This design was run with modified .lib files in place of the original ASAP7 PDK's. Gate delays, capacitances and power were changed (see the excerpt below), so these are not the results of the original ASAP7. The PDK's .lef, .gds and wire RC files are unchanged.

$ cat src/rtl/jc_pkg.sv
// Shared types and code-classification helpers for the Johnson counter phase decoder.
// A legal Johnson code is a run of ones at the bottom or a run of ones at the top.
package jc_pkg;

    typedef enum logic [0:0] {
        UNLOCKED = 1'b0,
        LOCKED   = 1'b1
    } lock_state_e;

    localparam int JC_N  = 4;
    localparam int JC_IW = $clog2(2 * JC_N);

    localparam logic [JC_N-1:0] JC_ONE  = {{(JC_N-1){1'b0}}, 1'b1};
    localparam logic [JC_IW:0]  JC_RING = (JC_IW+1)'(2 * JC_N);

    // Ones filled from the LSB (q & (q+1) == 0) or zeros filled from the LSB.
    function automatic logic jc_is_legal(input logic [JC_N-1:0] q);
        logic [JC_N-1:0] nq;
        nq = ~q;
        return (((q & (q + JC_ONE)) == {JC_N{1'b0}}) ||
                ((nq & (nq + JC_ONE)) == {JC_N{1'b0}}));
    endfunction

    // Filling half counts ones upward; draining half counts down from 2N.
    function automatic logic [JC_IW-1:0] jc_to_idx(input logic [JC_N-1:0] q);
        logic [JC_IW:0] pop;
        logic [JC_IW:0] full;
        pop = {(JC_IW+1){1'b0}};
        for (int i = 0; i < JC_N; i++) begin
            pop = pop + {{JC_IW{1'b0}}, q[i]};
        end
        if (q[JC_N-1]) begin
            full = JC_RING - pop;
        end else begin
            full = pop;
        end
        return full[JC_IW-1:0];
    endfunction

endpackage

$ cat src/rtl/jc_code_decode.sv
// Combinational classifier: Johnson code -> {legal, phase index}.
module jc_code_decode
    import jc_pkg::*;
(
    input  logic [JC_N-1:0]  code,
    output logic             legal,
    output logic [JC_IW-1:0] idx
);

    assign legal = jc_is_legal(code);
    assign idx   = jc_to_idx(code);

endmodule

$ cat src/rtl/jc_phase_decoder.sv
// Registered Johnson phase decoder with step checking, lock tracking and ring counting.
// prev_* remembers the last legal sample so each new code can be checked as a single step.
module jc_phase_decoder
    import jc_pkg::*;
#(
    parameter int N          = JC_N,
    parameter int LOCK_CNT   = 8,
    parameter int CW         = 16,
    parameter int ALLOW_HOLD = 0
) (
    input  logic                      clk,
    input  logic                      reset,
    input  logic [N-1:0]              q_in,
    input  logic                      clr_err,
    output logic [$clog2(2*N)-1:0]    phase_idx,
    output logic [2*N-1:0]            phase_onehot,
    output logic                      code_ok,
    output logic                      step_err,
    output logic                      err_sticky,
    output logic                      wrap,
    output logic                      locked,
    output logic [CW-1:0]             cycle_cnt
);

    localparam int IW = $clog2(2 * N);
    localparam int GW = $clog2(LOCK_CNT + 1);
    localparam logic [IW-1:0] IDX_ONE  = {{(IW-1){1'b0}}, 1'b1};
    localparam logic [IW-1:0] LAST_IDX = IW'(2 * N - 1);
    localparam logic [GW-1:0] GOOD_MAX = GW'(LOCK_CNT);
    localparam logic [GW-1:0] GOOD_ONE = {{(GW-1){1'b0}}, 1'b1};
    localparam logic [CW-1:0] CNT_ONE  = {{(CW-1){1'b0}}, 1'b1};

    logic              dec_legal_s;
    logic [IW-1:0]     dec_idx_s;
    logic [IW-1:0]     next_idx_s;
    logic              is_step_s;
    logic              is_hold_s;
    logic              err_s;

    logic              prev_vld_q, prev_vld_d;
    logic [IW-1:0]     prev_idx_q, prev_idx_d;
    logic [IW-1:0]     phase_idx_q, phase_idx_d;
    logic [2*N-1:0]    phase_onehot_q, phase_onehot_d;
    logic              code_ok_q, code_ok_d;
    logic              step_err_q, step_err_d;
    logic              err_sticky_q, err_sticky_d;
    logic              wrap_q, wrap_d;
    logic              locked_q, locked_d;
    logic [CW-1:0]     cycle_cnt_q, cycle_cnt_d;
    lock_state_e       state_q, state_d;
    logic [GW-1:0]     good_cnt_q, good_cnt_d;

    jc_code_decode u_decode (
        .code  (q_in),
        .legal (dec_legal_s),
        .idx   (dec_idx_s)
    );

    // Step checker, output decode and counters.
    always_comb begin
        next_idx_s     = (prev_idx_q == LAST_IDX) ? {IW{1'b0}} : (prev_idx_q + IDX_ONE);
        is_step_s      = dec_legal_s && prev_vld_q && (dec_idx_s == next_idx_s);
        is_hold_s      = dec_legal_s && prev_vld_q && (dec_idx_s == prev_idx_q);
        err_s          = !dec_legal_s ||
                         (prev_vld_q && !is_step_s && !(is_hold_s && (ALLOW_HOLD != 0)));

        prev_vld_d     = dec_legal_s;
        prev_idx_d     = prev_idx_q;
        phase_idx_d    = phase_idx_q;
        phase_onehot_d = {(2*N){1'b0}};
        if (dec_legal_s) begin
            prev_idx_d                = dec_idx_s;
            phase_idx_d               = dec_idx_s;
            phase_onehot_d[dec_idx_s] = 1'b1;
        end else begin
            prev_idx_d = prev_idx_q;
        end

        code_ok_d  = dec_legal_s;
        step_err_d = err_s;
        wrap_d     = is_step_s && (prev_idx_q == LAST_IDX);

        // An error in the same cycle wins over clr_err.
        if (err_s) begin
            err_sticky_d = 1'b1;
        end else if (clr_err) begin
            err_sticky_d = 1'b0;
        end else begin
            err_sticky_d = err_sticky_q;
        end

        if (clr_err) begin
            cycle_cnt_d = {CW{1'b0}};
        end else if (wrap_d) begin
            cycle_cnt_d = cycle_cnt_q + CNT_ONE;
        end else begin
            cycle_cnt_d = cycle_cnt_q;
        end
    end

    // Lock FSM: counts consecutive legal steps; holds and seeds leave the count alone.
    always_comb begin
        state_d    = state_q;
        good_cnt_d = good_cnt_q;
        case (state_q)
            UNLOCKED: begin
                if (err_s) begin
                    good_cnt_d = {GW{1'b0}};
                end else if (is_step_s) begin
                    if (good_cnt_q < GOOD_MAX) begin
                        good_cnt_d = good_cnt_q + GOOD_ONE;
                    end else begin
                        good_cnt_d = good_cnt_q;
                    end
                    if (good_cnt_d == GOOD_MAX) begin
                        state_d = LOCKED;
                    end else begin
                        state_d = UNLOCKED;
                    end
                end else begin
                    good_cnt_d = good_cnt_q;
                end
            end
            LOCKED: begin
                if (err_s) begin
                    state_d    = UNLOCKED;
                    good_cnt_d = {GW{1'b0}};
                end else begin
                    state_d = LOCKED;
                end
            end
            default: begin
                state_d    = UNLOCKED;
                good_cnt_d = {GW{1'b0}};
            end
        endcase
        locked_d = (state_d == LOCKED);
    end

    // State and output registers.
    always_ff @(posedge clk) begin
        if (reset) begin
            prev_vld_q     <= 1'b0;
            prev_idx_q     <= {IW{1'b0}};
            phase_idx_q    <= {IW{1'b0}};
            phase_onehot_q <= {(2*N){1'b0}};
            code_ok_q      <= 1'b0;
            step_err_q     <= 1'b0;
            err_sticky_q   <= 1'b0;
            wrap_q         <= 1'b0;
            locked_q       <= 1'b0;
            cycle_cnt_q    <= {CW{1'b0}};
            state_q        <= UNLOCKED;
            good_cnt_q     <= {GW{1'b0}};
        end else begin
            prev_vld_q     <= prev_vld_d;
            prev_idx_q     <= prev_idx_d;
            phase_idx_q    <= phase_idx_d;
            phase_onehot_q <= phase_onehot_d;
            code_ok_q      <= code_ok_d;
            step_err_q     <= step_err_d;
            err_sticky_q   <= err_sticky_d;
            wrap_q         <= wrap_d;
            locked_q       <= locked_d;
            cycle_cnt_q    <= cycle_cnt_d;
            state_q        <= state_d;
            good_cnt_q     <= good_cnt_d;
        end
    end

    assign phase_idx    = phase_idx_q;
    assign phase_onehot = phase_onehot_q;
    assign code_ok      = code_ok_q;
    assign step_err     = step_err_q;
    assign err_sticky   = err_sticky_q;
    assign wrap         = wrap_q;
    assign locked       = locked_q;
    assign cycle_cnt    = cycle_cnt_q;

endmodule

$ cat config.mk
export PLATFORM = asap7
export DESIGN_NAME = jc_phase_decoder
export DESIGN_NICKNAME = d
export VERILOG_FILES = /design/src/rtl/jc_pkg.sv /design/src/rtl/jc_code_decode.sv /design/src/rtl/jc_phase_decoder.sv
export SDC_FILE = /design/constraint.sdc
export NUM_CORES = 1
export LEC_CHECK = 0
export ABC_AREA = 1
export BUFFER_PORTS_ARGS = -buffer_cell BUFx2_ASAP7_75t_R
export CAP_MARGIN = 5
export CORE_ASPECT_RATIO = 0.6
export CORE_MARGIN = 1.5
export CORE_UTILIZATION = 60
export CORNER = WC
export DETAILED_ROUTE_END_ITERATION = 6
export HOLD_SLACK_MARGIN = 5.0
export PLACE_DENSITY = 0.85
export SYNTH_ARGS = -nofsm -noshare
export SYNTH_HDL_FRONTEND = slang
export SYNTH_SLANG_ARGS = --single-unit
export TNS_END_PERCENT = 30
export WC_NLDM_LIB_FILES = /design/modified/asap7sc7p5t_AO_RVT_SS_nldm_211120.lib /design/modified/asap7sc7p5t_INVBUF_RVT_SS_nldm_220122.lib /design/modified/asap7sc7p5t_OA_RVT_SS_nldm_211120.lib /design/modified/asap7sc7p5t_SIMPLE_RVT_SS_nldm_211120.lib /design/modified/asap7sc7p5t_SEQ_RVT_SS_nldm_220123.lib
$ cat constraint.sdc
# times in ps, capacitances in fF
create_clock -name clk -period 1283 [get_ports clk]
set_clock_uncertainty 5 [all_clocks]
set_input_delay 320.75 -clock clk [delete_from_list [all_inputs] [get_ports clk]]
set_output_delay 320.75 -clock clk [all_outputs]
set_load 0.5 [all_outputs]
$ cat asap7_excerpts/config.mk
# From asap7/config.mk (excerpt)
# A value set with ?= is a default, which the design's own settings replace.
export DONT_USE_CELLS          = *x1p*_ASAP7* *xp*_ASAP7*
export DONT_USE_CELLS          += SDF* ICG*
export PLACE_DENSITY ?= 0.60
export MIN_ROUTING_LAYER       ?= M2
export MIN_CLK_ROUTING_LAYER   ?= M4
export MAX_ROUTING_LAYER       ?= M7
$ cat asap7_excerpts/tech.lef
# From asap7/lef/asap7_tech_1x_201209.lef (excerpt)
LAYER M1
  TYPE ROUTING ;
  DIRECTION VERTICAL ;
  PITCH 0.036 ;
  WIDTH 0.018 ;
END M1
LAYER M2
  TYPE ROUTING ;
  DIRECTION HORIZONTAL ;
  WIDTH 0.018 ;
  PITCH 0.045 0.036 ;
END M2
LAYER M3
  TYPE ROUTING ;
  DIRECTION VERTICAL ;
  PITCH 0.036 ;
  WIDTH 0.018 ;
END M3
LAYER M4
  TYPE ROUTING ;
  DIRECTION HORIZONTAL ;
  PITCH 0.048 ;
  WIDTH 0.024 ;
END M4
LAYER M5
  TYPE ROUTING ;
  DIRECTION VERTICAL ;
  PITCH 0.048 ;
  WIDTH 0.024 ;
END M5
LAYER M6
  TYPE ROUTING ;
  DIRECTION HORIZONTAL ;
  PITCH 0.064 ;
  WIDTH 0.032 ;
END M6
LAYER M7
  TYPE ROUTING ;
  DIRECTION VERTICAL ;
  PITCH 0.064 ;
  WIDTH 0.032 ;
  TYPE ROUTING ;
  DIRECTION VERTICAL ;
END M7
# From asap7/lef/asap7sc7p5t_28_R_1x_220121a.lef (excerpt)
SITE asap7sc7p5t
  CLASS CORE ;
  SIZE 0.054 BY 0.270 ;
END asap7sc7p5t
$ cat asap7_excerpts/setRC.tcl
# From asap7/setRC.tcl (excerpt)
# kohm/um and fF/um, for estimates until the routed wires are extracted.
set_layer_rc -layer M2 -resistance 4.62311E-02 -capacitance 1.84542E-01
set_layer_rc -layer M3 -resistance 3.63251E-02 -capacitance 1.53955E-01
set_layer_rc -layer M4 -resistance 2.03083E-02 -capacitance 1.89434E-01
set_layer_rc -layer M5 -resistance 1.93005E-02 -capacitance 1.71593E-01
set_layer_rc -layer M6 -resistance 1.18619E-02 -capacitance 1.76146E-01
set_layer_rc -layer M7 -resistance 1.25311E-02 -capacitance 1.47030E-01
set_wire_rc -signal -resistance 3.23151E-02 -capacitance 1.73323E-01
set_wire_rc -clock -resistance 5.13971E-02 -capacitance 1.44549E-01
$ cat asap7_excerpts/modified/cells.lib
/* modified .lib (not the original values) */
/* Excerpt of the modified library that the flow read. Cells: for some kinds of gate, the type with
   the most total area after synthesis. Some cells of the worst setup path after synthesis are
   included. Some of that path's arcs have their delay table, with only the index points near the
   path's slews and loads. Where several tables fit an arc's edges, the slowest sets its delay;
   tables that set no delay on this path are left out. The other tables are samples, cut to their
   first index points. All files have the units and conditions of the first. Other cells, attributes
   and tables are omitted. */
/* /design/modified/asap7sc7p5t_AO_RVT_SS_nldm_211120.lib (modified) */
library (asap7sc7p5t_AO_RVT_SS_nldm_211120) {
  delay_model : table_lookup;
  capacitive_load_unit (1,ff);
  leakage_power_unit : "1pW";
  time_unit : "1ps";
  voltage_unit : "1V";
  nom_voltage : 0.63;
  lu_table_template (delay_template_7x7_x1) {
    variable_1 : input_net_transition;
    variable_2 : total_output_net_capacitance;
  }
  cell (AO21x1_ASAP7_75t_R) {
    area : 0.08748;
    leakage_power () {
      value : 1755.13;
    }
    pin (Y) {
      direction : output;
      function : "(A1 * A2) + (B)";
      timing () {
        related_pin : "A1";
        timing_sense : positive_unate;
        timing_type : combinational;
        cell_rise (delay_template_7x7_x1) {
          index_1 ("5, 10");
          index_2 ("0.72, 1.44, 2.88");
          values ( \
            "50.5326, 61.2856, 81.0968", \
            "53.1185, 63.8779, 83.6863" \
          );
        }
      }
    }
    pin (A1) {
      direction : input;
      capacitance : 0.529941;
    }
    pin (A2) {
      direction : input;
      capacitance : 0.5441;
    }
    pin (B) {
      direction : input;
      capacitance : 0.545015;
    }
  }
}
/* /design/modified/asap7sc7p5t_INVBUF_RVT_SS_nldm_220122.lib (modified) */
library (asap7sc7p5t_INVBUF_RVT_SS_nldm_211120) {
  lu_table_template (delay_template_7x7_x1) {
    variable_1 : input_net_transition;
    variable_2 : total_output_net_capacitance;
  }
  cell (BUFx12f_ASAP7_75t_R) {
    area : 0.26244;
    leakage_power () {
      value : 9278.63;
    }
    pin (Y) {
      direction : output;
      function : "A";
      timing () {
        related_pin : "A";
        timing_sense : positive_unate;
        timing_type : combinational;
        cell_fall (delay_template_7x7_x1) {
          index_1 ("20, 40");
          index_2 ("5.76, 11.52");
          values ( \
            "41.2642, 46.2069", \
            "50.9854, 56.0416" \
          );
        }
      }
    }
    pin (A) {
      direction : input;
      capacitance : 1.6536;
    }
  }
  cell (BUFx6f_ASAP7_75t_R) {
    area : 0.1458;
    pin (Y) {
      direction : output;
      function : "A";
      timing () {
        related_pin : "A";
        timing_sense : positive_unate;
        timing_type : combinational;
        cell_fall (delay_template_7x7_x1) {
          index_1 ("5, 10, 20, 40");
          index_2 ("2.88, 5.76");
          values ( \
            "33.2773, 38.0796", \
            "35.9616, 40.6732", \
            "40.9076, 45.7133", \
            "50.6781, 55.5166" \
          );
        }
      }
    }
    pin (A) {
      direction : input;
      capacitance : 0.850622;
    }
  }
  cell (INVx1_ASAP7_75t_R) {
    area : 0.04374;
    leakage_power () {
      value : 770.802;
    }
    pin (Y) {
      direction : output;
      function : "!A";
    }
    pin (A) {
      direction : input;
      capacitance : 0.532465;
    }
  }
  cell (INVx2_ASAP7_75t_R) {
    area : 0.05832;
    pin (Y) {
      direction : output;
      function : "!A";
      timing () {
        related_pin : "A";
        timing_sense : negative_unate;
        timing_type : combinational;
        cell_rise (delay_template_7x7_x1) {
          index_1 ("10, 20");
          index_2 ("1.44, 2.88");
          values ( \
            "17.9472, 25.749", \
            "23.6652, 31.7975" \
          );
        }
      }
    }
    pin (A) {
      direction : input;
      capacitance : 1.02061;
    }
  }
}
/* /design/modified/asap7sc7p5t_OA_RVT_SS_nldm_211120.lib (modified) */
library (asap7sc7p5t_OA_RVT_SS_nldm_211120) {
  lu_table_template (delay_template_7x7_x1) {
    variable_1 : input_net_transition;
    variable_2 : total_output_net_capacitance;
  }
  power_lut_template (power_template_7x7_x1) {
    variable_1 : input_transition_time;
    variable_2 : total_output_net_capacitance;
  }
  cell (OAI21x1_ASAP7_75t_R) {
    area : 0.11664;
    leakage_power () {
      value : 2176.5;
    }
    pin (Y) {
      direction : output;
      function : "(!A1 * !A2) + (!B)";
      timing () {
        related_pin : "B";
        timing_sense : negative_unate;
        timing_type : combinational;
        when : "(!A1 * A2)";
        cell_fall (delay_template_7x7_x1) {
          index_1 ("40, 80");
          index_2 ("1.44, 2.88, 5.76");
          values ( \
            "27.1326, 34.8931, 48.4192", \
            "35.9815, 46.3351, 62.8726" \
          );
        }
      }
      internal_power () {
        related_pin : "B";
        when : "(!A1 * A2)";
        rise_power (power_template_7x7_x1) {
          index_1 ("5, 10, 20");
          index_2 ("0.72, 1.44, 2.88");
          values ( \
            "0.221266, 0.224035, 0.226464", \
            "0.217333, 0.220096, 0.224012", \
            "0.212029, 0.21575, 0.218361" \
          );
        }
      }
    }
    pin (A1) {
      direction : input;
      capacitance : 0.894569;
    }
    pin (A2) {
      direction : input;
      capacitance : 0.760699;
    }
    pin (B) {
      direction : input;
      capacitance : 1.01578;
    }
  }
}
/* /design/modified/asap7sc7p5t_SIMPLE_RVT_SS_nldm_211120.lib (modified) */
library (asap7sc7p5t_SIMPLE_RVT_SS_nldm_211120) {
  lu_table_template (delay_template_7x7_x1) {
    variable_1 : input_net_transition;
    variable_2 : total_output_net_capacitance;
  }
  power_lut_template (power_template_7x7_x1) {
    variable_1 : input_transition_time;
    variable_2 : total_output_net_capacitance;
  }
  cell (AND2x2_ASAP7_75t_R) {
    area : 0.08748;
    leakage_power () {
      value : 2958.58;
    }
    pin (Y) {
      direction : output;
      function : "(A * B)";
    }
    pin (A) {
      direction : input;
      capacitance : 0.460921;
    }
    pin (B) {
      direction : input;
      capacitance : 0.5051;
    }
  }
  cell (AND3x2_ASAP7_75t_R) {
    area : 0.10206;
    pin (Y) {
      direction : output;
      function : "(A * B * C)";
      timing () {
        related_pin : "B";
        timing_sense : positive_unate;
        timing_type : combinational;
        cell_rise (delay_template_7x7_x1) {
          index_1 ("20, 40");
          index_2 ("1.44, 2.88");
          values ( \
            "58.4868, 67.2504", \
            "65.0353, 73.5925" \
          );
        }
      }
    }
    pin (A) {
      direction : input;
      capacitance : 0.56451;
    }
    pin (B) {
      direction : input;
      capacitance : 0.524766;
    }
    pin (C) {
      direction : input;
      capacitance : 0.558489;
    }
  }
  cell (NAND2x1_ASAP7_75t_R) {
    area : 0.08748;
    leakage_power () {
      value : 1560.45;
    }
    pin (Y) {
      direction : output;
      function : "(!A) + (!B)";
      timing () {
        related_pin : "A";
        timing_sense : negative_unate;
        timing_type : combinational;
        cell_rise (delay_template_7x7_x1) {
          index_1 ("5, 10, 20");
          index_2 ("0.72, 1.44");
          values ( \
            "23.701, 31.2163", \
            "26.3044, 33.8842", \
            "31.9059, 39.4397" \
          );
        }
      }
    }
    pin (A) {
      direction : input;
      capacitance : 0.776915;
    }
    pin (B) {
      direction : input;
      capacitance : 0.776533;
    }
  }
  cell (NOR2x1_ASAP7_75t_R) {
    area : 0.08748;
    leakage_power () {
      value : 1852.97;
    }
    pin (Y) {
      direction : output;
      function : "(!A * !B)";
    }
    pin (A) {
      direction : input;
      capacitance : 0.959009;
    }
    pin (B) {
      direction : input;
      capacitance : 0.974767;
    }
  }
  cell (NOR2x2_ASAP7_75t_R) {
    area : 0.1458;
    pin (Y) {
      direction : output;
      function : "(!A * !B)";
      timing () {
        related_pin : "A";
        timing_sense : negative_unate;
        timing_type : combinational;
        cell_rise (delay_template_7x7_x1) {
          index_1 ("10, 20, 40, 80");
          index_2 ("1.44, 2.88");
          values ( \
            "26.8277, 35.0151", \
            "31.6534, 39.8935", \
            "38.1582, 47.8923", \
            "46.0364, 58.4158" \
          );
        }
      }
    }
    pin (A) {
      direction : input;
      capacitance : 1.84633;
    }
    pin (B) {
      direction : input;
      capacitance : 1.96576;
    }
  }
  cell (OR3x1_ASAP7_75t_R) {
    area : 0.08748;
    leakage_power () {
      value : 1958.84;
    }
    pin (Y) {
      direction : output;
      function : "(A) + (B) + (C)";
      timing () {
        related_pin : "A";
        timing_sense : positive_unate;
        timing_type : combinational;
        cell_fall (delay_template_7x7_x1) {
          index_1 ("20, 40, 80");
          index_2 ("0.72, 1.44, 2.88");
          values ( \
            "46.6848, 52.6518, 62.3938", \
            "52.672, 58.602, 68.3496", \
            "62.8423, 69.2722, 79.2405" \
          );
        }
      }
    }
    pin (A) {
      direction : input;
      capacitance : 0.417376;
    }
    pin (B) {
      direction : input;
      capacitance : 0.388286;
    }
    pin (C) {
      direction : input;
      capacitance : 0.388682;
    }
  }
  cell (XOR2x2_ASAP7_75t_R) {
    area : 0.16038;
    leakage_power () {
      value : 3423.19;
    }
    pin (Y) {
      direction : output;
      function : "(A * !B) + (!A * B)";
      timing () {
        related_pin : "A";
        timing_sense : positive_unate;
        timing_type : combinational;
        when : "!B";
        cell_rise (delay_template_7x7_x1) {
          index_1 ("5, 10, 20");
          index_2 ("1.44, 2.88");
          values ( \
            "36.9321, 43.7584", \
            "38.5606, 45.3723", \
            "41.3659, 48.1774" \
          );
        }
      }
      internal_power () {
        related_pin : "B";
        when : "!A";
        rise_power (power_template_7x7_x1) {
          index_1 ("5, 10");
          index_2 ("1.44, 2.88, 5.76");
          values ( \
            "0.198802, 0.204883, 0.211717", \
            "0.197582, 0.203417, 0.210307" \
          );
        }
      }
    }
    pin (A) {
      direction : input;
      capacitance : 0.89809;
    }
    pin (B) {
      direction : input;
      capacitance : 0.955225;
    }
  }
}
/* /design/modified/asap7sc7p5t_SEQ_RVT_SS_nldm_220123.lib (modified) */
library (asap7sc7p5t_SEQ_RVT_SS_nldm_220123) {
  lu_table_template (delay_template_7x7) {
    variable_1 : input_net_transition;
    variable_2 : total_output_net_capacitance;
  }
  power_lut_template (passive_power_template_7x1) {
    variable_1 : input_transition_time;
  }
  cell (DFFHQNx1_ASAP7_75t_R) {
    area : 0.2916;
    leakage_power () {
      value : 3242.69;
    }
    pin (QN) {
      direction : output;
      function : "IQN";
      timing () {
        related_pin : "CLK";
        timing_sense : non_unate;
        timing_type : rising_edge;
        cell_rise (delay_template_7x7) {
          index_1 ("5, 10, 20");
          index_2 ("0.72, 1.44, 2.88");
          values ( \
            "112.296, 124.752, 145.146", \
            "115.242, 127.688, 148.093", \
            "121.241, 133.679, 154.076" \
          );
        }
      }
    }
    pin (CLK) {
      direction : input;
      capacitance : 0.334978;
      internal_power () {
        when : "(!D * !QN)";
        fall_power (passive_power_template_7x1) {
          index_1 ("5, 10");
          values ( \
            "0.352016, 0.350375" \
          );
        }
      }
    }
    pin (D) {
      direction : input;
      capacitance : 0.393545;
    }
    ff (IQN,IQNN) {
      clocked_on : "CLK";
      next_state : "!D";
    }
  }
}
Results with the modified .lib:
# Word-level counts from Yosys, hierarchy flattened
# Index checks and enable logic that the tools add are counted.
[word_totals] register_bits=36 inputBits=7 out_inout_bits=32
[op_classes] add_sub_neg=9 order_cmp=3 eq_ne=5 n_mux=19 bitwise_logic=5 reduce_logical=15
[op_table] cell="4-bit 2-to-1 mux" count=7
[op_table] cell="16-bit by 1-bit adder with 16-bit output, second input constant" count=1
[op_table] cell="4-bit by 1-bit adder with 4-bit output, second input constant" count=3
[op_table] cell="4-bit AND" count=2
[op_table] cell="4-bit logical NOT" count=2
[op_table] cell="4-bit case mux with 2 select lines" count=1
[op_table] cell="1-bit 2-to-1 mux" count=7
[op_table] cell="3-bit by 1-bit adder with 3-bit output" count=2
[op_table] cell="3-bit 2-to-1 mux" count=2
[op_table] cell="1-bit logical AND" count=5
[op_table] cell="4-bit == test, second input constant" count=1
[op_table] cell="3-bit by 4-bit < comparator with 1-bit output, second input constant" count=1
[op_table] cell="4-bit < comparator, second input constant" count=1
[op_table] cell="4-bit inverter" count=1
[op_table] cell="2-bit OR reduction" count=2
[op_table] cell="3-bit by 1-bit adder with 3-bit output, second input constant" count=1
[op_table] cell="1-bit demux with 3-bit select" count=1
[op_table] cell="3-bit == test" count=1
[op_table] cell="3-bit == test, second input constant" count=1
[op_table] cell="3-bit by 1-bit greater-or-equal comparator with 1-bit output, second input constant" count=1
[op_table] cell="3-bit inequality test, second input constant" count=1
[op_table] cell="1-bit by 3-bit subtractor with 3-bit output, first input constant" count=1
[op_table] cell="1-bit by 1-bit adder with 2-bit output" count=1
[op_table] cell="1-bit logical NOT" count=2
[op_table] cell="other kinds (6)" count=8

# Longest topological paths before layout
[logic_depth] word_depth=17 depth_mapped=13 depth_no_buf=12

# Cells and area by module
# Synthesis repeated with hierarchy kept, for this count alone.
[hier_totals] hier_cells=242 hier_area_um2=29.247
[by_module_without_submodules] module="jc_phase_decoder" n_inst=1 cells_each=227 area_per_inst_um2=27.542 seq_area_each_um2=10.498
[by_module_without_submodules] module="jc_code_decode" n_inst=1 cells_each=15 area_per_inst_um2=1.706 seq_area_each_um2=0.000

# Worst setup path after synthesis
# OpenSTA, ideal clock, no wires.
[synth_timing] path_type="input -> register" start="input port q_in[0]" end="register cycle_cnt_q[1], in the netlist cycle_cnt[1]" setup_ps=48.9 arrival_time_ps=781.3 slack_ps=447.8 cell_stages=12 n_path_buf=3 cell_sequence="BUFx6f -> OR2x6 -> INVx2 -> OAI21x1 -> AND2x4 -> NOR2x2 -> OAI21x1 -> OR3x1 -> BUFx6f -> BUFx12f -> OAI21x1 -> AND3x2"
[synth_via] elab_chain_len=8 elab_cells_between_ends=17
[synth_rtl] element="start, declared" line="jc_phase_decoder.sv:13" text="input logic [N-1:0] q_in,"
[synth_rtl] element="1-bit by 1-bit adder with 2-bit output or 4-bit inverter (tied branches)" line="jc_pkg.sv:30, jc_pkg.sv:19"
[synth_rtl] element="3-bit by 1-bit adder with 3-bit output or 4-bit by 1-bit adder with 4-bit output (tied branches)" line="jc_pkg.sv:30, jc_pkg.sv:21"
[synth_rtl] element="3-bit by 1-bit adder with 3-bit output or 4-bit AND (tied branches)" line="jc_pkg.sv:30, jc_pkg.sv:21"
[synth_rtl] element="1-bit by 3-bit subtractor with 3-bit output or 4-bit logical NOT (tied branches)" line="jc_pkg.sv:33, jc_pkg.sv:21"
[synth_rtl] element="3-bit 2-to-1 mux or 1-bit logical OR (tied branches)" line="jc_pkg.sv:32, jc_pkg.sv:20"
[synth_rtl] element="3-bit == test or 1-bit logical AND (tied branches)"
[synth_rtl] element="1-bit logical AND (*)" line="jc_phase_decoder.sv:62" text="is_step_s = dec_legal_s && prev_vld_q && (dec_idx_s == next_idx_s);"
[synth_rtl] element="1-bit logical AND (*)" line="jc_phase_decoder.sv:81" text="wrap_d = is_step_s && (prev_idx_q == LAST_IDX);"
[synth_rtl] element="end signal, assigned" line="jc_phase_decoder.sv:152" text="cycle_cnt_q <= {CW{1'b0}};"
[synth_rtl] element="end signal, assigned" line="jc_phase_decoder.sv:165" text="cycle_cnt_q <= cycle_cnt_d;"
[synth_rtl] element="end, declared" line="jc_phase_decoder.sv:49" text="logic [CW-1:0] cycle_cnt_q, cycle_cnt_d;"
# Every way passes the cells marked *; elsewhere a longest branch is shown, timed or not.
# A chain may end at the register's enable or synchronous reset.

# Worst setup path after layout
[layout_timing] start="input port q_in[3]" end="register cycle_cnt_q[0], in the netlist cycle_cnt[0]"
[layout_via] elab_chain_len=8 elab_cells_between_ends=15
[layout_rtl] element="branches (longest 6 deep; another with 3-bit by 1-bit adder with 3-bit output)"
[layout_rtl] element="1-bit logical AND (*)" line="jc_phase_decoder.sv:62"
[layout_rtl] element="1-bit logical AND (*)" line="jc_phase_decoder.sv:81"
# Mark *: on every way between the ends.

# Cells and area after synthesis, for the excerpt's cell types
[synth_cells_by_type] lib_cell="DFFHQNx1" count=36 area_um2=10.498
[synth_cells_by_type] lib_cell="XOR2x2" count=22 area_um2=3.528
[synth_cells_by_type] lib_cell="OAI21x1" count=24 area_um2=2.799
[synth_cells_by_type] lib_cell="INVx1" count=60 area_um2=2.624
[synth_cells_by_type] lib_cell="OR3x1" count=18 area_um2=1.575
[synth_cells_by_type] lib_cell="AND2x2" count=17 area_um2=1.487
[synth_cells_by_type] lib_cell="NOR2x1" count=16 area_um2=1.400
[synth_cells_by_type] lib_cell="BUFx12f" count=5 area_um2=1.312
[synth_cells_by_type] lib_cell="NAND2x1" count=14 area_um2=1.225
[synth_cells_by_type] lib_cell="NOR2x2" count=4 area_um2=0.583
[synth_cells_by_type] lib_cell="BUFx6f" count=3 area_um2=0.437
[synth_cells_by_type] lib_cell="INVx2" count=4 area_um2=0.233
[synth_cells_by_type] lib_cell="AO21x1" count=2 area_um2=0.175
[synth_cells_by_type] lib_cell="AND3x2" count=1 area_um2=0.102
[synth_cells_by_type] lib_cell="other types (19)" count=49 area_um2=5.220
[synth_cells_by_type] lib_cell="total" count=275 area_um2=33.199

# Slew, load and delay along the worst setup path after synthesis
# OpenSTA, ideal clock, no wires.
[synth_launch] path_type="input -> register" port_arrival_ps=320.8
[synth_path_arcs] lib_cell="BUFx6f" arc="A to Y" edges="fall to fall" input_slew_ps=0.0 load_cap_fF=4.26 cell_delay_ps=32.9 out_arrival_ps=353.7
[synth_path_arcs] lib_cell="OR2x6" arc="B to Y" edges="fall to fall" input_slew_ps=20.6 load_cap_fF=2.03 cell_delay_ps=45.3 out_arrival_ps=399.0
[synth_path_arcs] lib_cell="INVx2" arc="A to Y" edges="fall to rise" input_slew_ps=17.9 load_cap_fF=1.29 cell_delay_ps=21.6 out_arrival_ps=420.6
[synth_path_arcs] lib_cell="OAI21x1" arc="A2 to Y" edges="rise to fall" input_slew_ps=23.6 load_cap_fF=1.47 cell_delay_ps=20.3 out_arrival_ps=441.0
[synth_path_arcs] lib_cell="AND2x4" arc="B to Y" edges="fall to fall" input_slew_ps=31.8 load_cap_fF=4.93 cell_delay_ps=52.6 out_arrival_ps=493.5
[synth_path_arcs] lib_cell="NOR2x2" arc="A to Y" edges="fall to rise" input_slew_ps=26.6 load_cap_fF=1.54 cell_delay_ps=34.4 out_arrival_ps=527.9
[synth_path_arcs] lib_cell="OAI21x1" arc="B to Y" edges="rise to fall" input_slew_ps=47.5 load_cap_fF=1.96 cell_delay_ps=31.8 out_arrival_ps=559.7
[synth_path_arcs] lib_cell="OR3x1" arc="A to Y" edges="fall to fall" input_slew_ps=35.5 load_cap_fF=0.85 cell_delay_ps=52.4 out_arrival_ps=612.1
[synth_path_arcs] lib_cell="BUFx6f" arc="A to Y" edges="fall to fall" input_slew_ps=21.9 load_cap_fF=5.10 cell_delay_ps=45.5 out_arrival_ps=657.6
[synth_path_arcs] lib_cell="BUFx12f" arc="A to Y" edges="fall to fall" input_slew_ps=22.7 load_cap_fF=9.31 cell_delay_ps=45.6 out_arrival_ps=703.3
[synth_path_arcs] lib_cell="OAI21x1" arc="A2 to Y" edges="fall to rise" input_slew_ps=22.8 load_cap_fF=0.52 cell_delay_ps=19.3 out_arrival_ps=722.6
[synth_path_arcs] lib_cell="AND3x2" arc="B to Y" edges="rise to rise" input_slew_ps=39.7 load_cap_fF=0.39 cell_delay_ps=58.7 out_arrival_ps=781.3
[synth_path_end] arrival_time_ps=781.3 t_required_ps=1229.1 slack_ps=447.8

Results with the modified .lib:
==> summary.txt <==
Floorplanning
  – Initial Utilization: 64.3%
  – Io pins: 39
  – Die Y: 8.76 um
  – Die area: 110 um2
  – Die width: 12.6 um
  – Core area: approximately 52 um2
  – Core Rows: 20

Routing
  – Via density: a little over 6
  – Iter 0 DRT Violations: 35
  – Drt pass-1 iters: 3
  – Post-route ant nets: 0
  – DRT Wirelength: 523 um
  – Routed len/inst: 1.50 um
  – M3 Wirelength: 197 um
  – Routed M2 length: 242 um
  – Vias: ~2100
  – DR DRC count: 0
  – M4 Routed Length: 59 um

Power
  – Power, Total: 0.0427 mW
  – Power Dens Cells: 1190 mW/mm2
  – VDD IR-drop max: between 0.0004 and 0.0005 V
  – Static leakage: 533 nW

Global route
  – GRT overflow: 0
  – Vias in the first global route: about 1900
  – M2 usage: 15.3%
  – M3 GRT Util: 8.99%
  – First-pass GRT wire length: 854 um
  – Routing usage on M4: under 10%
  – Most used routing layer: M2
  – Largest net degree at the start of global routing: 24
  – Gr usage total: under 10%

Setup path
  – CP required: 1352 ps
  – Worst path slowest cell: XOR2x2
  – Most frequent cell on the critical path: OAI21x1
  – Max Fanout on Critical Path: 23
  – Worst path max stage delay: 67 ps
  – WP buf/inv: 3
  – Crit-path cells: BUFx2 -> INVx5 -> NAND2x1 -> OAI21x1 -> AND2x4 -> NOR2x2 -> OAI21x1 -> OR3x1 -> BUFx6f -> XOR2x2 -> AND2x2
  – CP startpoint kind: input port
  – Crit path max-delay family: simple AND/OR/NAND/NOR gates
  – Crit path arrival time: 871 ps
  – Critical path endpoint category: register
  – Critical path class: input port to register

Synth
  – Yosys reg bits: 36
  – Cells after synthesis: 275
  – Sequential share of the synthesized area: roughly a third
  – Syn. warnings: 1
  – Count of different cell masters after synthesis: 33
  – Synthesized Nets: 282
  – Post-synthesis area per instance: 0.121 um2
  – Post-Synthesis Cell Area: 33.2 um2

STA
  – Least-Margin Pin Slew: 189 ps
  – FMAX: 1250 MHz
  – Final period utilization: about 63%
  – Setup TNS: 0 ps
  – Relative slew margins: 41.1%
  – RSZ-0062 raised after global routing: no
  – Final setup fails: 0
  – Hold Fails Final Rpt: 0
  – Max-slew violation count: 0
  – Fin crit period: 803 ps

Layout
  – Area Overhead vs Synth: 8.08%
  – Share of layout cells above drive strength 1: between 30% and 40%
  – ANT cells: 0
  – Final Instance Area: 35.9 um2
  – Multi-input gate area: 17.1 um2
  – Fillers: 284
  – FF/Latch Area: 10.5 um2
  – Nets: 315

CTS
  – Hold_buf cts: 0
  – Post-CTS Resized: 0
  – Htree depth: 2
  – Post-CTS Setup Repair Bufs: 0
  – Max Root-Sink Buffers: 2
  – CTS clk-pin slew, worst paths: between 50 and 60 ps
  – CTS root buf: BUFx2
  – Clock sink count: 36
  – CTS Buf Count: 5
  – CTS tree: built
  – Clock Latency Late Sink: around 110 ps

Worst hold path
  – Hold Crit Class: register to register

Placed design
  – Placer Congestion: 0.549
  – Post-DP Area: 35.2 um2
  – DP HPWL: 432 um
  – I/O Buffers: 38

Run
  – Max cap viols: 0

Run status
  – Status: completed
layout by cell type, fill, tap and decap left out:
master and instances:
AND2x2 17, AND2x4 2, AND3x1 3, AND3x2 1
AND4x1 1, AND5x1 1, AO21x1 2, AO32x1 1
BUFx2 43, BUFx4f 2, BUFx6f 3, DFFHQNx1 36
INVx1 60, INVx2 4, INVx3 2, INVx4 2
INVx5 1, NAND2x1 14, NOR2x1 16, NOR2x2 4
OA211x2 1, OA21x2 14, OAI21x1 24, OR2x2 2
OR2x6 1, OR3x1 18, OR4x1 6, OR5x1 3
XNOR2x2 1, XOR2x1 2, XOR2x2 22
final timing paths:
check                             from                   endpoint  slack [ps]  cells after the start
max                            q_in[3]  cycle_cnt[0]$_SDFFE_PP0P_         480                     11
min            err_sticky$_SDFFE_PP0P_    err_sticky$_SDFFE_PP0P_         112                      1
max reg2reg  phase_idx[0]$_SDFFE_PP0P_  cycle_cnt[0]$_SDFFE_PP0P_         555                     10
min reg2reg    err_sticky$_SDFFE_PP0P_    err_sticky$_SDFFE_PP0P_         112                      1
kinds of logic (layout without fill, tap and decap cells):
kind of cell	count (synthesis)	in the layout	share of synthesized area (%)
AND/OR/NAND/NOR	89	89	25.5
buffers and inverters	83	117	16.8
AO/OA/AOI/OAI	42	42	14.0
flip-flops	36	36	31.6
XOR/XNOR	25	25	12.2
registers in the layout, summed over array words and instances, names as in the netlist:
register and count:
phase_idx 3, good_cnt_q 4, state_q 1, cycle_cnt 16, wrap 1, phase_onehot 8, step_err 1, code_ok 1
err_sticky 1
per-layer routing:
layer | vias up | part of all wire (%)
M1 | 898 | -
M2 | 1063 | 46
M3 | 126 | 38
M4 | 27 | 11
M5 | 0 | 4.6
M6 | 0 | 0
M7 | - | 0
cell type report:
| cell class | instances | share of cell area, % |
|---|---|---|
| clock buffers | 7 | 1.67 |
| clock inverters | 1 | 0.203 |
| inverters | 68 | 8.94 |
| multi-input cells | 156 | 47.7 |
| flip-flops and latches | 36 | 29.3 |
| well taps | 40 | 3.25 |
| repair buffers | 41 | 8.94 |
synthesized netlist by cell type:
master | instances | area, um2
AND2x2 | 17 | 1.49
AND2x4 | 2 | 0.292
AND3x1 | 3 | 0.262
AND3x2 | 1 | 0.102
AND4x1 | 1 | 0.102
AND5x1 | 1 | 0.117
AO21x1 | 2 | 0.175
AO32x1 | 1 | 0.117
BUFx12f | 5 | 1.31
BUFx2 | 4 | 0.292
BUFx3 | 1 | 0.0875
BUFx5 | 2 | 0.233
BUFx6f | 3 | 0.437
DFFHQNx1 | 36 | 10.5
INVx1 | 60 | 2.62
INVx2 | 4 | 0.233
INVx3 | 1 | 0.0729
INVx4 | 2 | 0.175
INVx5 | 1 | 0.102
NAND2x1 | 14 | 1.22
NOR2x1 | 16 | 1.40
NOR2x2 | 4 | 0.583
OA211x2 | 1 | 0.117
OA21x2 | 14 | 1.43
OAI21x1 | 24 | 2.80
OR2x2 | 2 | 0.175
OR2x6 | 1 | 0.175
OR3x1 | 18 | 1.57
OR4x1 | 6 | 0.612
OR5x1 | 3 | 0.350
XNOR2x2 | 1 | 0.160
XOR2x1 | 2 | 0.350
XOR2x2 | 22 | 3.53
worst register-to-register path: stages, from the launching register on:
cell	delay (ps)
DFFHQNx1	220
INVx4	52
NAND2x1	50
AND2x2	49
OAI21x1	23
NOR2x2	42
OAI21x1	34
OR3x1	54
BUFx6f	64
XOR2x2	69
AND2x2	38
where the power goes:
group | internal, mW | total, mW | switching [mW]
Clock | 0.00504 | 0.0120 | 0.00691
Combinational | 0.00438 | 0.00918 | 0.00437
Sequential | 0.0208 | 0.0215 | 0.000614
Total | 0.0302 | 0.0427 | 0.0119
stage by stage:
step	hold WS (ps)	utilization, %	instances	setup WS [ps]
3_5_place_dp	114	68.2	341	362
2_1_floorplan	108	-	275	448
6_report	112	69.5	349	480
3_3_place_gp	112	68.2	341	373
4_1_cts	113	69.5	349	484
5_1_grt	116	69.5	349	469
No activity file was read; power rests on OpenSTA's default activity.
